`src/rtl/video_timing_gen.sv`:
```
// Video timing source: hsync/vsync pulses, data-enable and 8-bit test pattern; VTG_MOVING_RAMP_EN selects the moving diagonal ramp.
// Latency: outputs registered, first o_vs/o_hs one cycle after i_en is sampled in IDLE.
// Backpressure: none; free-running while enabled, always stops on a frame boundary.
module video_timing_gen #(
    parameter int CNT_V_SIZE = 12,
    parameter int CNT_H_SIZE = 12,
    parameter int VBP        = 3,
    parameter int VAC        = 1080,
    parameter int VFP        = 3,
    parameter int HBP        = 3,
    parameter int HAC        = 1920,
    parameter int HFP        = 3
) (
    input  logic       clk,
    input  logic       rst,
    input  logic       i_en,
    output logic       o_vs,
    output logic       o_hs,
    output logic       o_de,
    output logic [7:0] o_data,
    output logic       o_busy,
    output logic       o_frame_done
);

    localparam int HTOT = 1 + HBP + HAC + HFP;
    localparam int VTOT = 1 + VBP + VAC + VFP;

    localparam logic [CNT_H_SIZE-1:0] H_LAST   = CNT_H_SIZE'(HTOT - 1);
    localparam logic [CNT_H_SIZE-1:0] H_ACT_LO = CNT_H_SIZE'(HBP + 1);
    localparam logic [CNT_H_SIZE-1:0] H_ACT_HI = CNT_H_SIZE'(HBP + HAC);
    localparam logic [CNT_V_SIZE-1:0] V_LAST   = CNT_V_SIZE'(VTOT - 1);
    localparam logic [CNT_V_SIZE-1:0] V_ACT_LO = CNT_V_SIZE'(VBP + 1);
    localparam logic [CNT_V_SIZE-1:0] V_ACT_HI = CNT_V_SIZE'(VBP + VAC);

    localparam logic [2:0] S_IDLE = 3'b001;
    localparam logic [2:0] S_RUN  = 3'b010;
    localparam logic [2:0] S_STOP = 3'b100;

    logic [2:0]            state, state_nxt;
    logic [CNT_H_SIZE-1:0] h, h_nxt;
    logic [CNT_V_SIZE-1:0] v, v_nxt;
    logic                  h_wrap, v_wrap;
    logic [7:0]            frame_cnt, frame_cnt_nxt;

    logic       busy_d, hs_d, vs_d, de_d, fd_d;
    logic [7:0] x8;
`ifdef VTG_MOVING_RAMP_EN
    logic [7:0] y8;
`endif
    logic [7:0] data_d;

    always_comb begin
        h_wrap    = (h == H_LAST);
        v_wrap    = (v == V_LAST);
        state_nxt = state;
        h_nxt     = h;
        v_nxt     = v;
        case (state)
            S_IDLE: begin
                h_nxt = '0;
                v_nxt = '0;
                if (i_en) state_nxt = S_RUN;
            end
            S_RUN, S_STOP: begin
                h_nxt = h_wrap ? '0 : h + CNT_H_SIZE'(1);
                if (h_wrap) v_nxt = v_wrap ? '0 : v + CNT_V_SIZE'(1);
                // i_en only decides the state; the counters never see it mid-frame
                if (h_wrap && v_wrap) state_nxt = i_en ? S_RUN : S_IDLE;
                else                  state_nxt = i_en ? S_RUN : S_STOP;
            end
            default: begin
                state_nxt = S_IDLE;
                h_nxt     = '0;
                v_nxt     = '0;
            end
        endcase
    end

    // Outputs are decoded from the next position so the registers line up with (h,v).
    always_comb begin
        busy_d = (state_nxt != S_IDLE);
        hs_d   = busy_d && (h_nxt == '0);
        vs_d   = hs_d && (v_nxt == '0);
        de_d   = busy_d && (h_nxt >= H_ACT_LO) && (h_nxt <= H_ACT_HI)
                        && (v_nxt >= V_ACT_LO) && (v_nxt <= V_ACT_HI);
        fd_d   = busy_d && (h_nxt == H_LAST) && (v_nxt == V_LAST);
        frame_cnt_nxt = frame_cnt + 8'(o_frame_done);
        x8     = 8'(h_nxt - H_ACT_LO);
`ifdef VTG_MOVING_RAMP_EN
        y8     = 8'(v_nxt - V_ACT_LO);
`endif
        data_d = 8'd0;
        if (de_d) begin
`ifdef VTG_MOVING_RAMP_EN
            data_d = x8 + y8 + frame_cnt_nxt;
`else
            data_d = x8;
`endif
        end
    end

    always_ff @(posedge clk) begin
        if (rst) begin
            state        <= S_IDLE;
            h            <= '0;
            v            <= '0;
            frame_cnt    <= 8'd0;
            o_vs         <= 1'b0;
            o_hs         <= 1'b0;
            o_de         <= 1'b0;
            o_data       <= 8'd0;
            o_busy       <= 1'b0;
            o_frame_done <= 1'b0;
        end else begin
            state        <= state_nxt;
            h            <= h_nxt;
            v            <= v_nxt;
            frame_cnt    <= frame_cnt_nxt;
            o_vs         <= vs_d;
            o_hs         <= hs_d;
            o_de         <= de_d;
            o_data       <= data_d;
            o_busy       <= busy_d;
            o_frame_done <= fd_d;
        end
    end

endmodule

```
`config.mk`:
```
export PLATFORM = ihp-sg13g2
export DESIGN_NAME = video_timing_gen
export DESIGN_NICKNAME = d
export VERILOG_FILES = /design/src/rtl/video_timing_gen.sv
export SDC_FILE = /design/constraint.sdc
export NUM_CORES = 1
export LEC_CHECK = 0
export ABC_AREA = 1
export BUFFER_PORTS_ARGS = -buffer_cell sg13g2_buf_2
export CORE_MARGIN = 20
export CORE_UTILIZATION = 40
export DETAILED_ROUTE_END_ITERATION = 7
export MAX_ROUTING_LAYER = Metal4
export REMOVE_ABC_BUFFERS = 1
export SYNTH_ARGS = -nofsm -noshare
export SYNTH_HDL_FRONTEND = slang
export SYNTH_SLANG_ARGS = --single-unit
```
`constraint.sdc`:
```
create_clock -name clk -period 2.82 [get_ports clk]
set_input_delay 0.564 -clock clk [delete_from_list [all_inputs] [get_ports clk]]
set_output_delay 0.564 -clock clk [all_outputs]
set_load 0.05 [all_outputs]
```
==> results of run 1 <==
==> cell type report <==
class	count	area (µm²)
clock buffer	9	130.6
sequential	40	1960
tie	40	290.3
fill	623	5262
inverter	42	230.4
timing repair buffer	22	186.9
multi-input combinational	222	1941
==> routing by layer <==
metal / part of all wire [%] / up-vias / GRT usage [%]
Metal1: - / 1100 / -
Metal3: 45 / 40 / 8.366
Metal4: 3.4 / 0 / 0.1871
Metal2: 52 / 874 / 12.73
Metal5: 0 / - / -
==> final timing paths <==
kind	end	slack, ps	depth (start not counted)
min	v[3]$_SDFF_PP0_	360	2
max reg2reg	o_data[6]$_SDFF_PP0_	590	16
min reg2reg	v[3]$_SDFF_PP0_	360	2
max	o_data[6]$_SDFF_PP0_	590	16
==> state kept, by name, summed over array words and instances (netlist names) <==
name and count:
state 3, o_busy 1, o_vs 1, o_de 1
o_hs 1, o_data 8, v 12, h 12
o_frame_done 1
==> cells in the mapped netlist (3+ instances only) <==
cell type and count:
inv_1 41, xnor2_1 5, o21ai_1 3, nor2b_1 10
nor2_1 61, nand3_1 29, nand4_1 8, nand2b_1 4
nand2_2 4, dfrbpq_1 40, buf_1 3, a21oi_1 4
nor3_2 10, nor3_1 18, nand2_1 59
==> per-stage QoR <==
step	power, mW	instances
floorplan	0.8070	344
global placement	0.8197	366
detailed placement	0.8205	366
CTS	1.061	375
global route	1.088	375
finish	1.052	375
==> critical path, cell delays in order (launching register included) <==
cell and delay [ps]:
dfrbpq_1 180, or2_1 80, nor2b_2 210, buf_1 230, nand2_2 150, nand2_2 90
buf_1 150, nand2_1 100, nor2_1 100, nand2_1 60, nor2_1 100, nand3_1 110
nor2_1 70, nand3_1 130, nand2_2 60, buf_1 210, nor3_2 70
==> cell families (layout without fill, tap and decap cells) <==
family | count (synthesis) | after routing | synth area share [%]
AO/OA/AOI/OAI | 7 | 7 | 1.516
XOR/XNOR | 5 | 5 | 1.732
buffers and inverters | 47 | 73 | 6.713
flip-flops | 40 | 40 | 46.77
other | 1 | 40 | 0.1732
AND/OR/NAND/NOR | 210 | 210 | 43.09
==> where the power goes <==
group | internal, mW | switching (mW)
Clock | 0.117 | 0.124
Combinational | 0.00961 | 0.0276
Sequential | 0.773 | 0.00122
==> results_dict.tcl, run 1 <==
set metrics [dict create \
    outcome "complete, no violations" \
    power_leakage_nw 338.4 \
    ys_seq_area_share_pct 46.77 \
    cts_buffers 9 \
    final_area_um2 4739 \
    routed_wl_mm 7.162 \
    netlist_area_um2 4189 \
    min_path_type "register to register" \
    drv_fanout 0 \
    route.detailed.drc 0 \
    overflow 0 \
    drive_gt1_share_pct 11.47 \
    final_util_pct 47.39 \
    cp.arrival_ps 2330 \
    netlist_top_cells_area "dfrbpq_1 (47%), nor2_1 (11%), nand2_1 (10%)" \
    postCtsSetupRepairBufs 0 \
    cts.path.max_buffers 2 \
    critical_path.max_fanout 8 \
    report.final.slew_viol_count 0 \
    routabilityCongestion 0.5631 \
    die_h_um 142.3 \
    via_per_inst 5.371 \
    vias 2014 \
    hpwl_mm 5.844 \
    ioPinCount 16 \
    yosys.area.top_type_share_pct 46.77 \
    worstPathRequired_ps 2920 \
    worst_pin_slew_ps 370.6 \
    layout_common_cells "nor2_1 (61), nand2_1 (59), inv_1 (41)" \
    vdd_ir_drop_max_v 0.003527 \
    grt_max_degree 9 \
    fmax_mhz 448.9 \
    endpoint_kind "register" \
    ys_ff_latch 40 \
    setup_slack_ps 592.4 \
    worstReg2RegStart "state[1]$_SDFF_PP0_" \
    cts_tree "built" \
    antenna_cells 0 \
    metal2Wirelength_mm 3.700 \
    cap_violations 0 \
    cts-root-buf "buf_4" \
    rsz0062_at_grt "false" \
    finClkSkew_ps 6.124 \
    dr_wl_metal3_mm 3.214 \
    final_common_cell "nor2_1" \
    synthFlopType "dfrbpq_1" \
    avgSynthCellArea_um2 13.51 \
    start_util_pct 41.89 \
    clock_latency_ps 220 \
    ant_nets 0 \
    grt_antenna_before_repair 0 \
    worstHoldStart "v[3]$_SDFF_PP0_" \
    syn_to_final_growth_pct 13.12 \
    dieArea_um2 20260 \
    yosys_warnings 1 \
    placed_area_um2 4609 \
    grt_pass1_vias 2113 \
    whs_ps 364.4 \
    port_buffers 15 \
    clk_pin_slew_ps 40 \
    critPathKind "register to register" \
    cts-resized-gates 0 \
    cp-start-kind "register" \
    fp.dieW_um 142.3 \
    timing_hold_violations_final 0 \
    coreArea_um2 10000 \
    taps 0 \
    synth_top_area_cell "dfrbpq_1" \
    drt_iter0_drc 54 \
    grt.total_usage_pct 7.215 \
    powerDensity_nw_per_um2 222.0 \
    metal4_wirelength_um 246 \
    pre_cts_ws_ps 601.9 \
    syn_inst 310 \
    fin_crit_ps 2228 \
    period_share_pct 78.99 \
    maxSlewHeadroom_pct 85.22 \
    layout.nets 380 \
    cts_max_level 3 \
    dr.pass1.iters 4 \
    crit_start "state[1]$_SDFF_PP0_" \
    final.setup.tns_ps 0 \
    grt_first_pass_wirelength_mm 11.86 \
    clock-sinks 40 \
    setup_violations 0 \
    ys_types 24 \
    core.rowCount 26 \
    cts_hold_buf 0 \
    detail_route.wl_per_cell_um 19.10 \
]
Note: power is estimated with default switching activity, not from simulation.
==> run 2, diff against run 1 <==
Clock period 2.82 ns to 2.3 ns, I/O delays scaled along.
==> run 2 against run 1 <==
- combinational power up 20%
- design area grew 0.50%
- clock power grew 21%
- utilization grew 0.24 points
- highest routed layer unchanged
- global-route usage decreased by 0.28 points
- critical endpoint is now o_de$_SDFF_PP0_
- via count shrank 2.8%
- largest cell class unchanged
==> results_dict.tcl, run 2 (synthesis gave the netlist of run 1 again) <==
set metrics [dict create \
    path_cells "inv_1 > nand2_1 > nor2_1 > nand3_1 > nand2_2 > nor2_1 > nor2b_2 > nand3_1 > nor2b_1 > nand3_1 > nor2b_1 > nor2_1 > nand2_1 > nor2_2 > nand2_2 > buf_2 > nor2_1" \
    ff_latch_area_um2 1960 \
    cp.arrival_ps 2140 \
    fillers 619 \
    start_util_pct 41.89 \
    cts_buffers 9 \
    via_per_inst 5.177 \
    cts_max_level 3 \
    cp-start-kind "register" \
    report.final.slew_viol_count 0 \
    period_share_pct 88.83 \
    clk_pin_slew_ps 40 \
    metal4_wirelength_um 103 \
    finClkSkew_ps 6.380 \
    clock_latency_ps 230 \
    cp_slowest_cell "dfrbpq_1" \
    cts_hold_buf 0 \
    final_common_cell "nor2_1" \
    port_buffers 15 \
    fmax_mhz 489.5 \
    clock-sinks 40 \
    grt.busiest_layer "Metal2" \
    power_leakage_nw 337.6 \
    ant_nets 0 \
    dr_wl_metal3_mm 3.183 \
    final.setup.tns_ps 0 \
    dr.pass1.iters 4 \
    taps 0 \
    coreArea_um2 10000 \
    hpwl_mm 5.673 \
    worstPathRequired_ps 2400 \
    use_metal4_pct 0 \
    metal2Wirelength_mm 3.603 \
    grt_use_metal3_pct 8.259 \
    worst_pin_slew_ps 328.2 \
    grt_pass1_vias 1963 \
    critPathKind "register to register" \
    die_h_um 142.3 \
    endpoint_kind "register" \
    layout.nets 383 \
    min_path_type "input pin to register" \
    grt_first_pass_wirelength_mm 11.12 \
    setup_violations 0 \
    cap_violations 0 \
    drive_gt1_share_pct 11.64 \
    worstReg2RegStart "h[0]$_SDFF_PP0_" \
    rsz0062_at_grt "false" \
    vias 1957 \
    multi_input_comb_area_um2 1941 \
    critical_path.max_fanout 8 \
    outcome "complete, no violations" \
    vdd_ir_drop_max_v 0.003512 \
    grt.total_usage_pct 6.933 \
    dieArea_um2 20260 \
    placed_area_um2 4618 \
    slowest_delay_ps 220 \
    worstHoldStart "i_en" \
    grt_antenna_before_repair 0 \
    pre_cts_ws_ps 210.8 \
    crit_top_cell "nor2_1" \
    antenna_cells 0 \
    fin_crit_ps 2043 \
    fp.dieW_um 142.3 \
    overflow 0 \
    cts_tree "built" \
    detail_route.wl_per_cell_um 18.23 \
    setup_slack_ps 256.9 \
    syn_to_final_growth_pct 13.69 \
    layout_common_cells "nor2_1 (61), nand2_1 (59), inv_1 (41)" \
    cts-root-buf "buf_4" \
    maxSlewHeadroom_pct 86.91 \
    drt_iter0_drc 96 \
    route.detailed.drc 0 \
    reg_top3 "h: 12 flops, v: 12 flops, o_data: 8 flops" \
    drv_fanout 0 \
    routabilityCongestion 0.5633 \
    ioPinCount 16 \
    grt_use_metal2_pct 12.12 \
    core.rowCount 26 \
    grt_max_degree 9 \
    powerDensity_nw_per_um2 270.0 \
    cts.path.max_buffers 2 \
    crit_start "h[0]$_SDFF_PP0_" \
    routed_wl_mm 6.891 \
    timing_hold_violations_final 0 \
    final_area_um2 4763 \
]
## run 2: cell types whose count changed in the layout (fill, tap and decap cells not counted), sizes merged
cell | previous run | this run
buf | 31 | 34
## run 2: final cells by class
class	instances	area share, %
Timing Repair Buffer	25	4.419
Clock buffer	9	2.743
Multi-Input combinational cell	222	40.76
Sequential cell	40	41.14
Inverter	42	4.838
Tie cell	40	6.095
## run 2: what timing repair did
action / 4_1_cts / 5_1_grt
setup buffers: 0 / 2
hold endpoints to repair: 0 / 0
gates resized for setup: 0 / 0
setup endpoints to repair: 0 / 8
## run 2: stage by stage
stage | std cells | total power [mW] | hold slack (ps) | util (%)
global route | 378 | 1.330 | 335.1 | 47.62
floorplan | 344 | 0.9895 | 319.0 | -
global placement | 367 | 1.005 | 341.6 | 46.17
CTS | 376 | 1.300 | 343.0 | 47.48
finish | 378 | 1.286 | 355.2 | 47.62
detailed placement | 367 | 1.005 | 349.2 | 46.17
## run 2: layer usage
metal	up-vias	part of all wire (%)
Metal1	1112	-
Metal2	818	52
Metal3	27	46
Metal4	0	1.5
Metal5	-	0
## run 2: final timing paths
path	endpoint	slack, ps	depth (start not counted)
worst max-delay path	o_de$_SDFF_PP0_	260	17
worst min-delay path	state[2]$_SDFF_PP0_	360	2
worst max register to register	o_de$_SDFF_PP0_	260	17
worst min register to register	v[3]$_SDFF_PP0_	360	2
## run 2: power by group
part / internal (mW) / total (mW) / switching, mW
combinational: 0.0119 / 0.0447 / 0.0327
sequential: 0.947 / 0.949 / 0.00146
clock: 0.143 / 0.292 / 0.149
total: 1.10 / 1.29 / 0.183
## run 2: worst max-delay path: cells and delay by family (launching register included)
family	cells	cell delay, ps
flip-flops	1	220
buffers and inverters	2	220
AND/OR/NAND/NOR	15	1470
==> run 3, diff against run 2 <==
Settings changed: SETUP_SLACK_MARGIN from default to 0.5, SKIP_LAST_GASP from default to 1.
==> run 3 against run 2 <==
- register-to-register slack better by 220 ps
- fmax up 12%
- combinational power up 5.8%
- sequential power about the same
- global-route usage up 0.68 points
- non-clock buffer count up 54
- sequential cell count unchanged
- critical endpoint is now o_data[1]$_SDFF_PP0_
- largest cell class is now multi-input combinational cells
- largest power group unchanged
==> results_dict.tcl, run 3 (synthesis gave the netlist of run 1 again) <==
set metrics [dict create \
    power_leakage_nw 304.4 \
    finalPower_mw 1.293 \
    via_per_inst 5.102 \
    drt_iter0_drc 142 \
    final_cells 432 \
    cts_buffers 9 \
    cp_slowest_cell "dfrbpq_2" \
    dieArea_um2 20260 \
    layout.nets 437 \
    clk_pin_slew_ps 40 \
    clock-sinks 40 \
    timing_hold_violations_final 0 \
    dr.pass1.iters 4 \
    routed_wl_mm 7.983 \
    port_buffers 15 \
    critPathBufInv 4 \
    min_path_type "input pin to register" \
    setup_violations 0 \
    layout_common_cells "buf_1 (58), nand2_1 (51), nor2_1 (43)" \
    cts-root-buf "buf_4" \
    coreArea_um2 10000 \
    whs_ps 355.9 \
    worstPathRequired_ps 2390 \
    final_common_cell "buf_1" \
    place_inst 367 \
    worst_pin_slew_ps 216.0 \
    cts.path.max_buffers 2 \
    slowest_delay_ps 210 \
    grt.total_usage_pct 7.610 \
    powerDensity_nw_per_um2 239.3 \
    setup_slack_ps 477.8 \
    drv_fanout 0 \
    critical_path.max_fanout 8 \
    period_share_pct 79.22 \
    overflow 0 \
    report.final.slew_viol_count 0 \
    grt_antenna_before_repair 0 \
    route.detailed.drc 0 \
    final_area_um2 5405 \
    crit_top_cell "nand2_2" \
    vias 2204 \
    syn_to_final_growth_pct 29.02 \
    final.setup.tns_ps 0 \
    antenna_cells 0 \
    detail_route.wl_per_cell_um 18.48 \
    critical-path-top-delay-family "simple AND/OR/NAND/NOR gates" \
    maxSlewHeadroom_pct 91.38 \
    rsz0062_at_grt "true" \
    vdd_ir_drop_max_v 0.002220 \
    cap_violations 0 \
    fp.dieW_um 142.3 \
    path_cells "nand2_2 > nor3_2 > nand4_1 > buf_2 > nor3_2 > nand4_1 > nand3_1 > buf_4 > buf_8 > nand2_2 > nor2_2 > nand2_2 > nor2_2 > nand2_2 > buf_8 > nor3_2" \
    grt_max_degree 9 \
    ioPinCount 16 \
    grt_first_pass_wirelength_mm 12.22 \
    cts_tree "built" \
    placed_area_um2 4618 \
    core.rowCount 26 \
    outcome "complete, no violations" \
    taps 0 \
    routabilityCongestion 0.5633 \
    cp.arrival_ps 1910 \
    fin_crit_ps 1822 \
    cp-start-kind "register" \
    clock_latency_ps 230 \
    critPathKind "register to register" \
    drive_gt1_share_pct 22.45 \
    cts_hold_buf 0 \
    hpwl_mm 5.673 \
    grt_pass1_vias 2137 \
    final_util_pct 54.05 \
    cts_max_level 3 \
    start_util_pct 41.89 \
    ff2ff_setup_slack_ps 480 \
    ant_nets 0 \
    die_h_um 142.3 \
    pre_cts_ws_ps 210.8 \
    finClkSkew_ps 7.476 \
    endpoint_kind "register" \
    reg_top3 "h: 12 flops, v: 12 flops, o_data: 8 flops" \
    fmax_mhz 548.8 \
]
run 3: cell types whose count changed in the layout (fill, tap and decap cells not counted), moves of 5 or more:
cell,previous run,this run
dfrbpq_2,0,9
nor2_1,61,43
nand2_1,59,51
nor2b_2,2,7
buf_1,9,58
nor3_2,10,18
nand2_2,4,12
dfrbpq_1,40,31
nor2b_1,10,5
nor3_1,18,10
nor2_2,1,19
run 3: routing by layer:
layer | wire length, µm | vias to the layer above | GRT usage, %
Metal2 | 4191 | 925 | 13.59
Metal1 | - | 1218 | -
Metal3 | 3404 | 61 | 8.649
Metal4 | 388 | 0 | 0.2573
Metal5 | 0 | - | -
run 3: layout make-up:
class                           count  area [µm²]
Timing Repair Buffer               79       665.9
Tie cell                           40       290.3
Fill cell                         591        4596
Clock buffer                        9       130.6
Sequential cell                    40        1976
Inverter                           42       230.4
Multi-Input combinational cell    222        2112
run 3: worst paths after layout:
path,start,to,cells after the start
worst min-delay path,i_en,state[2]$_SDFF_PP0_,2
worst max register to register,h[1]$_SDFF_PP0_,o_data[1]$_SDFF_PP0_,16
worst max-delay path,h[1]$_SDFF_PP0_,o_data[1]$_SDFF_PP0_,16
worst min register to register,v[3]$_SDFF_PP0_,v[3]$_SDFF_PP0_,2
run 3: what timing repair did:
action | in CTS | in global routing
gates resized for setup | 19 | 36
setup buffers | 29 | 27
endpoints found under the setup margin | 12 | 13
pin swaps | 11 | 33
run 3: where the power goes:
group | switching (mW) | internal, mW
clock | 0.153 | 0.143
combinational | 0.0342 | 0.0130
sequential | 0.00144 | 0.948
run 3: worst reg2reg max path, delay by kind of cell (launching register included):
family / cells / stage delay [ps]
and+or+nand+nor: 12 / 1070
buffers and inverters: 4 / 410
DFF: 1 / 210
